**src/rtl/mpmc11_rd_fifo_arb.sv**
```systemverilog
// rtl/mpmc11_rd_fifo_arb.sv - round-robin read-FIFO arbiter with registered grant
//
// Purpose: picks one readable command FIFO out of rd_req, offers it to the
// sequencer, pops it on acceptance and holds off further grants until the
// memory transaction completes.
//
// Optional feature macro: MPMC11_RD_ARB_AGE_EN adds per-port saturating
// starvation counters; a saturated requester overrides round-robin.
//
// Ports:
//   clk          system clock, rising edge
//   rst_n        asynchronous active-low reset
//   rd_req       [NPORT] readable FIFO candidate vector
//   grant_ack    sequencer accepts the current offer (OFFER only)
//   txn_done     sequencer finished the accepted transaction (BUSY only)
//   grant_valid  an offer is presented
//   grant_port   [PW] offered port index, 0 when no offer
//   grant_oh     [NPORT] one-hot offered port, 0 when no offer
//   fifo_rd      [NPORT] one-cycle pop strobe to the granted FIFO
//   busy         high in OFFER and BUSY

module mpmc11_rd_fifo_arb #(
    parameter int NPORT = 9,
    parameter int PW    = 4,
    parameter int AGE_W = 4
) (
    input  logic             clk,
    input  logic             rst_n,
    input  logic [NPORT-1:0] rd_req,
    input  logic             grant_ack,
    input  logic             txn_done,
    output logic             grant_valid,
    output logic [PW-1:0]    grant_port,
    output logic [NPORT-1:0] grant_oh,
    output logic [NPORT-1:0] fifo_rd,
    output logic             busy
);

    if ((2 ** PW) < NPORT || AGE_W < 1) begin : g_param_check
        $error("mpmc11_rd_fifo_arb: PW too narrow for NPORT or AGE_W < 1");
    end

    typedef enum logic [1:0] {
        ST_ARB   = 2'd0,
        ST_OFFER = 2'd1,
        ST_BUSY  = 2'd2
    } state_t;

    state_t           state;
    state_t           state_nxt;
    logic [PW-1:0]    rr_ptr;
    logic [PW-1:0]    rr_ptr_nxt;
    logic             grant_valid_nxt;
    logic [PW-1:0]    grant_port_nxt;
    logic [NPORT-1:0] grant_oh_nxt;
    logic [NPORT-1:0] fifo_rd_nxt;
    logic             busy_nxt;

    // Round-robin search: first requester at or above rr_ptr, wrapping.
    logic             rr_found;
    logic [PW-1:0]    rr_port;
    logic [NPORT-1:0] rr_shift;
    int               rr_cand;

    always_comb begin
        rr_found = 1'b0;
        rr_port  = '0;
        rr_shift = '0;
        rr_cand  = 0;
        for (int i = 0; i < NPORT; i++) begin
            rr_cand  = (int'(rr_ptr) + i) % NPORT;
            rr_shift = rd_req >> rr_cand;
            if (!rr_found && rr_shift[0]) begin
                rr_found = 1'b1;
                rr_port  = PW'(rr_cand);
            end
        end
    end

    logic [PW-1:0] sel_port;

`ifdef MPMC11_RD_ARB_AGE_EN
    logic [AGE_W-1:0] age [NPORT];
    logic             age_found;
    logic [PW-1:0]    age_port;

    // Lowest-index saturated requester wins; scan downward so the last hit is lowest.
    always_comb begin
        age_found = 1'b0;
        age_port  = '0;
        for (int i = NPORT - 1; i >= 0; i--) begin
            if (rd_req[i] && (age[i] == {AGE_W{1'b1}})) begin
                age_found = 1'b1;
                age_port  = PW'(i);
            end
        end
    end

    assign sel_port = age_found ? age_port : rr_port;

    // Ages move only on an ARB->OFFER transition.
    always_ff @(posedge clk or negedge rst_n) begin
        if (!rst_n) begin
            for (int i = 0; i < NPORT; i++) begin
                age[i] <= '0;
            end
        end else if (state == ST_ARB && rr_found) begin
            for (int i = 0; i < NPORT; i++) begin
                if (sel_port == PW'(i)) begin
                    age[i] <= '0;
                end else if (rd_req[i] && (age[i] != {AGE_W{1'b1}})) begin
                    age[i] <= age[i] + 1'b1;
                end
            end
        end
    end
`else
    assign sel_port = rr_port;
`endif

    always_comb begin
        state_nxt       = state;
        rr_ptr_nxt      = rr_ptr;
        grant_valid_nxt = grant_valid;
        grant_port_nxt  = grant_port;
        grant_oh_nxt    = grant_oh;
        fifo_rd_nxt     = '0;
        case (state)
            ST_ARB: begin
                if (rr_found) begin
                    state_nxt       = ST_OFFER;
                    grant_valid_nxt = 1'b1;
                    grant_port_nxt  = sel_port;
                    grant_oh_nxt    = {{(NPORT-1){1'b0}}, 1'b1} << sel_port;
                end
            end
            ST_OFFER: begin
                // Offer is held regardless of rd_req; txn_done is not looked at here.
                if (grant_ack) begin
                    state_nxt       = ST_BUSY;
                    fifo_rd_nxt     = grant_oh;
                    rr_ptr_nxt      = (grant_port == PW'(NPORT - 1)) ? '0 : grant_port + 1'b1;
                    grant_valid_nxt = 1'b0;
                    grant_port_nxt  = '0;
                    grant_oh_nxt    = '0;
                end
            end
            ST_BUSY: begin
                if (txn_done) begin
                    state_nxt = ST_ARB;
                end
            end
            default: begin
                state_nxt       = ST_ARB;
                grant_valid_nxt = 1'b0;
                grant_port_nxt  = '0;
                grant_oh_nxt    = '0;
            end
        endcase
        busy_nxt = (state_nxt != ST_ARB);
    end

    always_ff @(posedge clk or negedge rst_n) begin
        if (!rst_n) begin
            state       <= ST_ARB;
            rr_ptr      <= '0;
            grant_valid <= 1'b0;
            grant_port  <= '0;
            grant_oh    <= '0;
            fifo_rd     <= '0;
            busy        <= 1'b0;
        end else begin
            state       <= state_nxt;
            rr_ptr      <= rr_ptr_nxt;
            grant_valid <= grant_valid_nxt;
            grant_port  <= grant_port_nxt;
            grant_oh    <= grant_oh_nxt;
            fifo_rd     <= fifo_rd_nxt;
            busy        <= busy_nxt;
        end
    end

endmodule

```
**config.mk**
```make
export PLATFORM = ihp-sg13g2
export DESIGN_NAME = mpmc11_rd_fifo_arb
export DESIGN_NICKNAME = d
export VERILOG_FILES = /design/src/rtl/mpmc11_rd_fifo_arb.sv
export SDC_FILE = /design/constraint.sdc
export NUM_CORES = 1
export LEC_CHECK = 0
export ABC_AREA = 1
export CORE_MARGIN = 17
export CORE_UTILIZATION = 50
export CTS_CLUSTER_DIAMETER = 60
export DETAILED_ROUTE_END_ITERATION = 12
export DONT_BUFFER_PORTS = 1
export GPL_TIMING_DRIVEN = 0
export PLACE_DENSITY_LB_ADDON = 0.1
export SLEW_MARGIN = 20
export SYNTH_ARGS = -nofsm -noshare
export SYNTH_HDL_FRONTEND = slang
export SYNTH_SLANG_ARGS = --single-unit
```
**constraint.sdc**
```tcl
create_clock -name clk -period 2.7 [get_ports clk]
set_clock_uncertainty 0.15 [all_clocks]
set_input_delay 0.54 -clock clk [delete_from_list [all_inputs] [get_ports clk]]
set_output_delay 0.54 -clock clk [all_outputs]
set_load 0.1 [all_outputs]
```
# Yosys cells after proc, flatten, opt, wreduce, memory -nomap -nowiden

Index checks and enable logic that the tools add are counted.

Bits in registers: 30
Latch bits: 0
Memory bits (writable): 0
Bits in read-only memories: 0
Memories: 0
Bits of input ports: 13
Word-level logic and storage cells: 95

Bitwise operators: 1
Shift operators: 10
Muxes and demuxes: 34
$lt $le $gt $ge: 0
Multiply operators: 0
Add/subtract/negate cells: 9
Eq/ne operators: 5
Reduce and logical (&&, ||, !) cells: 20
Div/mod/pow operators: 9

Operator list:

| kind                                                                  | number |
|---|---|
| 9-bit by 32-bit >> shifter with 1-bit output                          | 9 |
| 32-bit by 5-bit modulo with 32-bit output, second input constant      | 8 |
| 4-bit 2-to-1 mux                                                      | 12 |
| 9-bit 2-to-1 mux                                                      | 4 |
| 5-bit by 5-bit modulo with 32-bit output, second input constant       | 1 |
| 9-bit one-hot mux with 3 select lines                                 | 1 |
| 4-bit by 3-bit adder with 5-bit output, second input constant         | 4 |
| 4-bit one-hot mux with 3 select lines                                 | 1 |
| 1-bit 2-to-1 mux                                                      | 11 |
| 4-bit by 2-bit adder with 5-bit output, second input constant         | 2 |
| 1-bit by 4-bit left shift with 9-bit output, first input constant     | 1 |
| 1-bit logical AND                                                     | 8 |
| 1-bit zero test                                                       | 8 |
| 2-bit 2-to-1 mux                                                      | 3 |
| 2-bit one-hot mux with 3 select lines                                 | 1 |
| 4-bit by 1-bit adder with 5-bit output, second input constant         | 1 |
| 4-bit by 4-bit adder with 5-bit output, second input constant         | 1 |
| 4-bit by 1-bit adder with 4-bit output, second input constant         | 1 |
| 4-bit equality test, second input constant                            | 1 |
| 2-bit inequality test, second input constant                          | 2 |
| 1-bit one-hot mux with 3 select lines                                 | 1 |
| 3-bit AND reduction                                                   | 1 |
| 2-bit by 1-bit equality test with 1-bit output, second input constant | 1 |
| 2-bit equality test, second input constant                            | 1 |
| other kinds (4)                                                       | 4 |

# Depth between registers and ports, before layout

Gate-level depths: netlist of run 1.

Word-level depth: 30
Gate-level depth with buffers: 25
Depth with buffers taken out: 23

# Worst setup path after synthesis of run 1

OpenSTA, ideal clock, no wires.

Path type: input to register
Start point: in rd_req[0]
End point: reg grant_port[2]
Path slack: 0.381 ns
Stages on the path: 20
Arrival time: 2.049 ns
Setup time: 0.121 ns
Path through: buf_1 -> inv_1 -> nand2_1 -> o21ai_1 -> nand2_1 -> nand2_1 -> nand2_2 -> nand2_1 -> nand2_2 -> nor2b_2 -> nand2_2 -> nor2_2 -> nand4_1 -> nor2_2 -> a21oi_2 -> inv_4 -> nand2_2 -> inv_2 -> buf_8 -> a21o_1

Cells in the longest elaborated chain, start to end: 28

RTL lines:

| item                                                                                | line | RTL |
|---|---|---|
| start: declaration                                                                  | 29   | `input logic [NPORT-1:0] rd_req,` |
| 9-bit by 32-bit >> shifter with 1-bit output                                        | 72   | `rr_shift = rd_req >> rr_cand;` |
| 1-bit 2-to-1 mux                                                                    | 73   | `if (!rr_found && rr_shift[0]) begin` |
| 1-bit zero test                                                                     | 73   |  |
| 1-bit logical AND                                                                   | 73   |  |
| 1-bit 2-to-1 mux                                                                    | 73   |  |
| 1-bit zero test                                                                     | 73   |  |
| 1-bit logical AND                                                                   | 73   |  |
| 1-bit 2-to-1 mux                                                                    | 73   |  |
| [... 12 more ...]                                                                   | --   |  |
| 1-bit zero test                                                                     | 73   |  |
| 1-bit logical AND                                                                   | 73   |  |
| 1-bit 2-to-1 mux                                                                    | 73   |  |
| 1-bit zero test                                                                     | 73   |  |
| 1-bit logical AND                                                                   | 73   |  |
| 4-bit 2-to-1 mux / 1-bit 2-to-1 mux (equally long branches)                         | 73   |  |
| 4-bit 2-to-1 mux / 2-bit inequality test (equally long branches)                    | --   |  |
| 4-bit one-hot mux with 3 select lines / 3-bit AND reduction (equally long branches) | --   |  |
| end signal: assignment                                                              | 176  | `grant_port <= grant_port_nxt;` |
| end: declaration                                                                    | 33   | `output logic [PW-1:0] grant_port,` |

Several ways; a longest one is shown, not always the timed one. The select of a mux whose other input is x is not followed.
A chain may end at the register's enable or synchronous reset.

# Worst setup path in the final report of run 1

Start point: reg rr_ptr[1]
End point: reg grant_oh[3]

Cells in the longest elaborated chain, start to end: 30

RTL lines:

| item                                                                                               | line | RTL |
|---|---|---|
| start: declaration                                                                                 | 51   | `logic [PW-1:0] rr_ptr;` |
| start signal: assignment                                                                           | 174  | `rr_ptr <= rr_ptr_nxt;` |
| parallel branches: the longest is 30 deep, another holds 32-bit by 5-bit modulo with 32-bit output | --   |  |
| end signal: assignment                                                                             | 177  | `grant_oh <= grant_oh_nxt;` |
| end: declaration                                                                                   | 34   | `output logic [NPORT-1:0] grant_oh,` |

Several ways; the timed one is not identified. The select of a mux whose other input is x is not followed.

==> key figures, run 1 <==
Run status
  • Status: finished clean

Placed design
  • GP Congestion: 0.506
  • Post-detail-place hpwl: 9160 um
  • Port-buffer cells: 0
  • Cells after DPL: 500

Yosys
  • Most common cell in the netlist: nand2_1
  • Register area share after synthesis: 0.269
  • Synth area leaders: dfrbpq_1 (27%), nand2_1 (18%), nand3_1 (9.1%)
  • Synth Flop Type: dfrbpq_1
  • Synth Register Bits: 29
  • Post-synth top cells: nand2_1 (131), nor2_1 (61), inv_1 (55)
  • Largest area contributor in the netlist: dfrbpq_1
  • Mapped Area: 0.00527 mm^2
  • Syn_area_per_cell: 10.7 um^2
  • Netlist cell types: 30
  • Yosys top cell area share: 0.269
  • Syn_nets: approximately 510
  • Post-Synthesis Cells: 492
  • Synth warnings: 1

Final layout
  • # diodes: 0
  • Final net count: 547
  • Fillers: between 600 and 700
  • Final core occ: 0.577
  • Syn-to-layout area delta: 9.94%
  • Reg area: 0.00142 mm^2
  • Finished Layout Cells: 535
  • Share of layout cells above drive strength 1: 0.148
  • Area taken by multi-input logic gates: around 0.0033 mm^2

GRT
  • Gr ovfl total: 0
  • First-pass GRT wire length: 18,300 um
  • Vias in the first global route: 2,988
  • Antenna violations before repair: 0
  • Largest net degree at the start of global routing: 30
  • Gr usage total: 0.0874

Routing
  • Routed wire length: 11,800 um
  • Vias: ~3,100
  • DRC Markers: 0
  • DRT iter0 DRCs: 259
  • Routed Antenna Nets: 0
  • Wirelength per Cell: between 20 and 25 um
  • Vias/cell: between 5 and 6
  • Initial DRT Pass Iterations: 4

Clock network
  • Max clock buf depth: 2
  • TritonCTS Buffers: 9
  • Clk pin slew, worst setup/hold paths: 40 ps
  • Root Buffer: buf_4
  • H-tree depth: 3
  • Worst-skew pair later-pin latency: between 200 and 250 ps
  • CTS tree: built
  • CTS sink count: 29

STA
  • Rel. slew slack: 0.795
  • Pins Over Slew Limit: 0
  • Worst-margin pin slew: 513 ps
  • Fin crit share: 0.945
  • Max-fanout violation count: 0
  • Fin crit period: 2550 ps
  • Upper clock frequency limit: just under 0.4 GHz
  • Final Hold Fails: 0
  • Endpoints failing setup: 0

Setup path
  • Crit-path max FO: 8
  • Critical Path AT: 2490 ps
  • Worst Setup End Kind: register
  • CP startpoint kind: register
  • Type of the worst setup path: reg -> reg
  • Worst EP required: roughly 2600 ps

Die
  • Die area: 0.0187 mm^2
  • Starting Density: 0.525
  • IO Pins: 37
  • Core area: roughly 0.01 mm^2
  • Die Y-Extent: 137 um
  • Die W: 137 um
  • Row count: 26
  • Well Taps: 0

Job
  • Maxcap violations: 0

Worst hold path
  • HP Class: reg -> reg
## worst max-delay path, cell delays in order (launching register included)
cell      delay, ps
dfrbpq_2        200
buf_1            80
nor2_2          160
nand2_2         150
nand2_2          80
buf_1            90
nand2_1          50
nand2_1          40
nand2_1          50
nand3_1          60
nand2_2          70
nand2_1          60
nand2_2          60
nor2b_2          80
nand2_2          70
nor2_2           80
nand4_1         110
buf_2           120
nor2_2          100
a21oi_2         100
inv_4            50
nand2_2          60
inv_2            50
buf_8            70
buf_4           100
nand2_1          50
nand2_1          60
## cells in the final DEF (no fill, tap or decap), types with 2 or more instances in the layout
cell      Yosys  routed
xnor2_1       4       4
a21oi_2       2       4
a22oi_1       3       3
a21o_1        3       3
nand2_1     131     129
nand2b_1      4       4
buf_8         3       7
inv_1        55      58
nor2b_2       2       5
buf_1         4      25
nor3_1        8       8
nor2_1       61      53
nand4_1       4       4
nand2_2      17      19
dfrbpq_1     29      27
nor2_2        5      13
nand3_1      53      53
and2_1        2       2
dfrbpq_2      0       2
buf_4         2      13
o21ai_1      29      29
a21oi_1      30      28
inv_2         6       5
nor2b_1      26      23
buf_2         2       6
inv_4         2       3
## cell type report
type                            count  area share
Clock inverter                      3     0.00282
Timing Repair Buffer               31      0.0538
Multi-Input combinational cell    387       0.575
Sequential cell                    29       0.246
Inverter                           64      0.0666
Clock buffer                        9      0.0225
Buffer                             12      0.0332
## registers in the layout (all words and copies together), names as in the netlist
signal,flops
fifo_rd,9
grant_oh,8
grant_port,4
rr_ptr,4
state,2
busy,1
grant_valid,1
## metrics by stage
stage / setup TNS, ps / hold WS [ps] / setup slack (ps) / instance area [um^2]
after CTS: 0 / 216 / 10.9 / 5550
after detailed placement: -4830 / 207 / -470 / 5330
after floorplan: 0 / 173 / 381 / 5270
after global routing: -43.7 / 254 / -13.9 / 5800
final: 0 / 220 / 148 / 5800
after global placement: -9.05 / 201 / -3.21 / 5270
## logic make-up after synthesis
family / after synthesis / share of synthesized area
XOR/XNOR: 5 / 0.0138
flip-flops: 29 / 0.269
AND/OR/NAND/NOR: 315 / 0.487
buffers and inverters: 76 / 0.109
AO/OA/AOI/OAI: 67 / 0.120
## repair_timing
item | 4_1_cts | 5_1_grt
endpoints found under the setup margin | 15 | 12
endpoints found under the hold margin | 0 | 0
gates cloned | 0 | 0
setup buffers | 6 | 17
resized for setup | 9 | 26
hold buffers | 0 | 0
pin swaps | 4 | 12
## metal layers
layer	up-vias	global-route usage	routed length, um
Metal1	1663	-	-
Metal2	1381	0.195	5630
Metal3	88	0.151	5550
Metal4	2	0.00837	608
Metal5	-	0	23
## final timing paths
check / from / end / slack [ps] / depth (start not counted)
min in group asynchronous: rst_n / state[1]$_DFF_PN0_ / 270 / 0
worst min-delay path: rr_ptr[1]$_DFFE_PN0P_ / rr_ptr[1]$_DFFE_PN0P_ / 220 / 2
worst max-delay path: rr_ptr[1]$_DFFE_PN0P_ / grant_oh[3]$_DFFE_PN0P_ / 150 / 26
worst min register to register: rr_ptr[1]$_DFFE_PN0P_ / rr_ptr[1]$_DFFE_PN0P_ / 220 / 2
max in group asynchronous: rst_n / grant_oh[1]$_DFFE_PN0P_ / 2100 / 0
worst max register to register: rr_ptr[1]$_DFFE_PN0P_ / grant_oh[3]$_DFFE_PN0P_ / 150 / 26
Power of run 1 is left out: the tool's default activity adds up to more than one toggle a clock period on the data nets, which glitch-free logic cannot reach.
==> run 2: changes to the inputs <==
--- a/config.mk
+++ b/config.mk
@@ -13,6 +13,7 @@
 export DONT_BUFFER_PORTS = 1
 export GPL_TIMING_DRIVEN = 0
 export PLACE_DENSITY_LB_ADDON = 0.1
+export REMOVE_ABC_BUFFERS = 1
 export SLEW_MARGIN = 20
 export SYNTH_ARGS = -nofsm -noshare
 export SYNTH_HDL_FRONTEND = slang
==> key figures, run 2 (synthesis gave the netlist of run 1 again) <==
Final layout
  • # diodes: 0 (unchanged)
  • Top Registers: fifo_rd (9), grant_oh (8)
  • Final net count: 548 (+0.18%)
  • Syn-to-layout area delta: 7.43%
  • Max reg flops: 9 (unchanged)
  • Most common library cell in the layout ignoring fill and taps: nand2_1
  • Share of layout cells above drive strength 1: 0.121 (-0.0264)
  • Fillers: 637 (+0.95%)
  • Finished Layout Cells: 536 (+0.19%)
  • Commonest non-fill, non-tap cells in the layout: nand2_1 (129), inv_1 (58), nor2_1 (55)
  • Finished Cell Area: 0.00567 mm^2 (-2.3%)
  • Reg with most FFs: fifo_rd

STA
  • Final Hold Fails: 0 (unchanged)
  • Worst-margin pin slew: 892 ps (+379 ps)
  • Final hold slack: 218 ps (-1.68 ps)
  • Fin crit period: 2520 ps (-36.9 ps)
  • Rel. slew slack: 0.644 (-0.151)
  • Pins Over Slew Limit: 0 (unchanged)
  • Fin crit share: 0.932 (-0.0137)
  • Endpoints failing setup: 0 (unchanged)
  • Upper clock frequency limit: 0.398 GHz (+1.5%)
  • Setup slack after layout: 185 ps (+36.9 ps)
  • Max-fanout violation count: 0 (unchanged)

Routing
  • DRC Markers: 0 (unchanged)
  • Vias/cell: 6.12 (+4.5%)
  • Routed wire length: 12,300 um (+4.4%)
  • Wirelength per Cell: 23.0 um (+4.2%)
  • Routed Antenna Nets: 0 (unchanged)
  • Vias: 3,280 (+4.7%)
  • Initial DRT Pass Iterations: 5 (+1)
  • DRT iter0 DRCs: 267 (+3.1%)

Placed design
  • Port-buffer cells: 0 (unchanged)
  • Post-detail-place hpwl: 9520 um (+4.0%)
  • Cells after DPL: 491 (-1.8%)
  • Pre-CTS WS: -311 ps (+159 ps)
  • GP Congestion: 0.493 (-2.5%)
  • Placed instance area: 0.00516 mm^2 (-3.2%)

Setup path
  • Type of the worst setup path: reg -> reg
  • CP startpoint kind: register
  • Top delay family on crit path: simple AND/OR/NAND/NOR gates
  • Crit path top cell by count: nand2_2
  • Worst path cell trace: buf_8, inv_4, nand2_2, o21ai_1, buf_1, nand2_1, nand3_1, nand3_1, nor2b_1, nor2b_2, nand2_2, nor2_2, nand4_1, buf_1, nor2_2, a21oi_2, inv_4, nand2_2, inv_4, buf_8, nand2_2, o21ai_1
  • Max incr delay on CP: 290 ps (+90 ps)
  • Critical Path AT: 2450 ps (-40 ps)
  • Slowest cell on crit path: o21ai_1
  • Crit-path max FO: 8 (unchanged)
  • Worst Setup End Kind: register
  • Buf/Inv on CP: 7 (unchanged)
  • Worst EP required: 2640 ps (about the same)

Die
  • Well Taps: 0 (unchanged)
  • Row count: 26 (unchanged)
  • Die Y-Extent: 137 um (unchanged)
  • Die W: 137 um (unchanged)
  • IO Pins: 37 (unchanged)
  • Core area: 0.0100 mm^2 (unchanged)
  • Die area: 0.0187 mm^2 (unchanged)
  • Starting Density: 0.525 (unchanged)

Clock network
  • Worst-skew pair later-pin latency: 220 ps (about the same)
  • TritonCTS Buffers: 9 (unchanged)
  • Root Buffer: buf_4
  • Max clock buf depth: 2 (unchanged)
  • CTS tree: built
  • CTS sink count: 29 (unchanged)
  • Clk pin slew, worst setup/hold paths: 40 ps (about the same)
  • H-tree depth: 3 (unchanged)
  • CTS Hold Bufs: 0 (unchanged)

GRT
  • Largest net degree at the start of global routing: 30 (unchanged)
  • Gr ovfl total: 0 (unchanged)
  • Antenna violations before repair: 0 (unchanged)
  • First-pass GRT wire length: 19,100 um (+4.2%)
  • Vias in the first global route: 2,970 (-0.60%)
  • Gr usage total: 0.0916 (+0.00420)

Worst hold path
  • HP Class: reg -> reg

Run status
  • Status: finished clean

Job
  • Maxcap violations: 0 (unchanged)
## run 2: changes by cell type in the layout (fill, tap and decap cells not counted), sizes merged
cell and change:
buf +1
## run 2: what timing repair did
action,4_1_cts,5_1_grt
pin swaps,5,10
endpoints found under the setup margin,12,12
gates resized for setup,8,21
setup buffers,7,26
## run 2: final cells by class
class | count | area, um^2 | area share
Clock buffer | 9 | 131 | 0.0231
Sequential cell | 29 | 1420 | 0.251
Timing Repair Buffer | 44 | 397 | 0.0701
Multi-Input combinational cell | 387 | 3310 | 0.584
Inverter | 64 | 386 | 0.0682
Clock inverter | 3 | 16.3 | 0.00288
## run 2: worst paths after layout
path / startpoint / endpoint / slack, ps / cells after the start
max in group asynchronous: rst_n / fifo_rd[7]$_DFF_PN0_ / 2100 / 0
worst max-delay path: rr_ptr[3]$_DFFE_PN0P_ / grant_port[1]$_DFFE_PN0P_ / 180 / 22
worst min register to register: state[0]$_DFF_PN0_ / state[0]$_DFF_PN0_ / 220 / 2
worst min-delay path: state[0]$_DFF_PN0_ / state[0]$_DFF_PN0_ / 220 / 2
min in group asynchronous: rst_n / fifo_rd[8]$_DFF_PN0_ / 270 / 0
worst max register to register: rr_ptr[3]$_DFFE_PN0P_ / grant_port[1]$_DFFE_PN0P_ / 180 / 22
## run 2: per-layer routing
metal | vias to the layer above | global-route usage | share of wire | wire (um)
Metal3 | 142 | 0.154 | 0.46 | 5610
Metal2 | 1456 | 0.219 | 0.49 | 6100
Metal5 | - | 0 | 0.0054 | 67
Metal4 | 10 | 0.000253 | 0.045 | 549
Metal1 | 1672 | - | - | -
## run 2: metrics by stage
stage | setup TNS [ps] | utilization
floorplan | 0 | -
global placement | -1680 | 0.506
detailed placement | -2800 | 0.514
CTS | 0 | 0.536
global route | -428 | 0.564
finish | 0 | 0.564
## run 2: worst register-to-register path: stages, from the launching register on
cell and delay, ps:
dfrbpq_2 190, buf_8 90, inv_4 50, nand2_2 130, o21ai_1 300, buf_1 130
nand2_1 50, nand3_1 50, nand3_1 100, nor2b_1 100, nor2b_2 80, nand2_2 80
nor2_2 80, nand4_1 140, buf_1 110, nor2_2 100, a21oi_2 120, inv_4 50
nand2_2 70, inv_4 50, buf_8 80, nand2_2 40, o21ai_1 60
Power of run 2 is left out for the same reason.
==> run 3: changes to the inputs <==
--- a/config.mk
+++ b/config.mk
@@ -8,11 +8,11 @@
 export ABC_AREA = 1
 export CORE_MARGIN = 17
 export CORE_UTILIZATION = 50
-export CTS_CLUSTER_DIAMETER = 60
+export CTS_CLUSTER_DIAMETER = 40
 export DETAILED_ROUTE_END_ITERATION = 12
 export DONT_BUFFER_PORTS = 1
 export GPL_TIMING_DRIVEN = 0
-export PLACE_DENSITY_LB_ADDON = 0.1
+export PLACE_DENSITY = 0.64
 export REMOVE_ABC_BUFFERS = 1
 export SLEW_MARGIN = 20
 export SYNTH_ARGS = -nofsm -noshare
==> key figures, run 3 (synthesis gave the netlist of run 1 again) <==
Routing
  • Vias: 3,084 (-6.0%)
  • DRC Markers: 0 (unchanged)
  • Routed Antenna Nets: 0 (unchanged)
  • Initial DRT Pass Iterations: 4 (-1)
  • DRT iter0 DRCs: 205 (-23%)
  • Routed wire length: 11,700 um (-5.3%)
  • Wirelength per Cell: 22.5 um (-2.1%)
  • Vias/cell: 5.95 (-2.7%)

Die
  • Die W: 137 um (unchanged)
  • Well Taps: 0 (unchanged)
  • Core area: 0.0100 mm^2 (unchanged)
  • Die Y-Extent: 137 um (unchanged)
  • Row count: 26 (unchanged)
  • IO Pins: 37 (unchanged)
  • Starting Density: 0.525 (unchanged)
  • Die area: 0.0187 mm^2 (unchanged)

STA
  • Worst-margin pin slew: 889 ps (-2.78 ps)
  • Endpoints failing setup: 0 (unchanged)
  • Fin crit period: 2480 ps (-31.2 ps)
  • Fin crit share: 0.920 (-0.0115)
  • Upper clock frequency limit: 0.403 GHz (+1.3%)
  • Pins Over Slew Limit: 0 (unchanged)
  • Max-fanout violation count: 0 (unchanged)
  • Rel. slew slack: 0.645 (+0.00111)
  • Final Hold Fails: 0 (unchanged)

Setup path
  • Critical Path AT: 2430 ps (-20 ps)
  • CP startpoint kind: register
  • Max incr delay on CP: 190 ps (-100 ps)
  • Worst Setup End Kind: register
  • FF-to-FF path depth: 23 (+4.5%)
  • Crit-path max FO: 8 (unchanged)
  • R2r setup slk: 220 ps (+30 ps)
  • Buf/Inv on CP: 6 (-1)
  • Worst R2R End: grant_oh[4]$_DFFE_PN0P_
  • Worst path cell trace: buf_4, xor2_1, buf_2, nand2_2, o21ai_1, nand2_1, nand2_1, nand2_2, nand2_1, nand2_2, nor2b_2, nand2_2, nor2_2, nand4_1, buf_2, nor2_2, a21oi_2, inv_4, nand2_2, inv_4, buf_8, nand2_1, nand2_1
  • Type of the worst setup path: reg -> reg
  • Slowest cell on crit path: dfrbpq_1
  • Top delay family on crit path: simple AND/OR/NAND/NOR gates
  • Critical R2R Launch: rr_ptr[3]$_DFFE_PN0P_
  • Worst EP required: 2650 ps (about the same)

Final layout
  • Syn-to-layout area delta: 4.82%
  • Max reg flops: 9 (unchanged)
  • # diodes: 0 (unchanged)
  • Top Registers: fifo_rd (9), grant_oh (8)
  • Most common library cell in the layout ignoring fill and taps: nand2_1
  • Reg with most FFs: fifo_rd
  • Finished Layout Cells: 518 (-3.4%)
  • Commonest non-fill, non-tap cells in the layout: nand2_1 (127), inv_1 (57), nor2_1 (54)
  • Area taken by multi-input logic gates: 0.00332 mm^2 (+0.33%)
  • Reg area: 0.00142 mm^2 (unchanged)
  • Final net count: 530 (-3.3%)
  • Share of layout cells above drive strength 1: 0.133 (+0.0119)
  • Fillers: 647 (+1.6%)

GRT
  • Gr ovfl total: 0 (unchanged)
  • Gr usage total: 0.0895 (-0.00210)
  • First-pass GRT wire length: 18,500 um (-2.9%)
  • Antenna violations before repair: 0 (unchanged)
  • Vias in the first global route: 3,024 (+1.8%)
  • Largest net degree at the start of global routing: 30 (unchanged)

Worst hold path
  • Hold Path Depth: 2 (unchanged)
  • WHS Endpoint: state[0]$_DFF_PN0_
  • HP Class: reg -> reg
  • Hold_sp: state[0]$_DFF_PN0_

Placed design
  • GP Congestion: 0.489 (-0.77%)
  • Port-buffer cells: 0 (unchanged)
  • Post-detail-place hpwl: 9400 um (-1.3%)
  • Cells after DPL: 491 (unchanged)

Clock network
  • TritonCTS Buffers: 9 (unchanged)
  • Clk pin slew, worst setup/hold paths: 40 ps (about the same)
  • CTS tree: built
  • Max clock buf depth: 2 (unchanged)
  • H-tree depth: 3 (unchanged)
  • Root Buffer: buf_4
  • Worst-skew pair later-pin latency: 210 ps (about the same)
  • CTS Hold Bufs: 0 (unchanged)
  • CTS sink count: 29 (unchanged)

Job
  • Maxcap violations: 0 (unchanged)

Run status
  • Status: finished clean
[run 3: cell types whose count changed in the layout (fill, tap and decap cells not counted), moves of 2 or more]
cell / delta
buf_1: -18
buf_2: +2
nand2_1: -2
nand2_2: +2
[run 3: what timing repair did]
action,CTS,global route
gates resized for setup,11,19
gates cloned,0,0
endpoints found under the setup margin,15,12
hold endpoints to repair,0,0
pin swaps,5,8
setup buffers,6,10
[run 3: worst min-delay path, stage by stage (launching register included)]
cell,delay (ps)
dfrbpq_1,200
nand3_1,70
nand2_1,50
[run 3: routing by layer]
layer   share of wire  global-route usage  wire [um]  vias up
Metal1              -                   -          -     1634
Metal2           0.48               0.198       5550     1374
Metal4          0.029            0.000760        342        3
Metal3           0.49               0.162       5740       73
Metal5         0.0027                   0         32        -
[run 3: area by class of cell]
cell class	count	share of cell area
inverter	64	0.0702
clock buffer	9	0.0236
multi-input combinational	387	0.601
clock inverter	3	0.00295
timing repair buffer	26	0.0446
sequential	29	0.258
[run 3: worst max path at each step]
stage / startpoint / to / slack, ps / cells after the start
floorplan: rr_ptr[0]$_DFFE_PN0P_ / grant_port[2]$_DFFE_PN0P_ / 340 / 18
global placement: rr_ptr[0]$_DFFE_PN0P_ / grant_oh[1]$_DFFE_PN0P_ / -180 / 19
detailed placement: rr_ptr[2]$_DFFE_PN0P_ / grant_oh[4]$_DFFE_PN0P_ / -480 / 22
CTS: rr_ptr[2]$_DFFE_PN0P_ / grant_oh[5]$_DFFE_PN0P_ / 10 / 23
global route: rr_ptr[3]$_DFFE_PN0P_ / grant_oh[2]$_DFFE_PN0P_ / -4 / 18
finish: rr_ptr[3]$_DFFE_PN0P_ / grant_oh[4]$_DFFE_PN0P_ / 220 / 23
[run 3: per-stage QoR]
stage,util,TNS (ps),worst slack (ps),hold WS [ps],area (um^2)
finish,0.550,0,216,214,5530
global route,0.550,-4.18,-3.75,246,5530
CTS,0.536,0,11.7,217,5390
detailed placement,0.514,-5120,-476,205,5160
global placement,0.506,-2000,-180,196,5080
floorplan,-,0,338,173,5080
Power of run 3 is left out for the same reason.
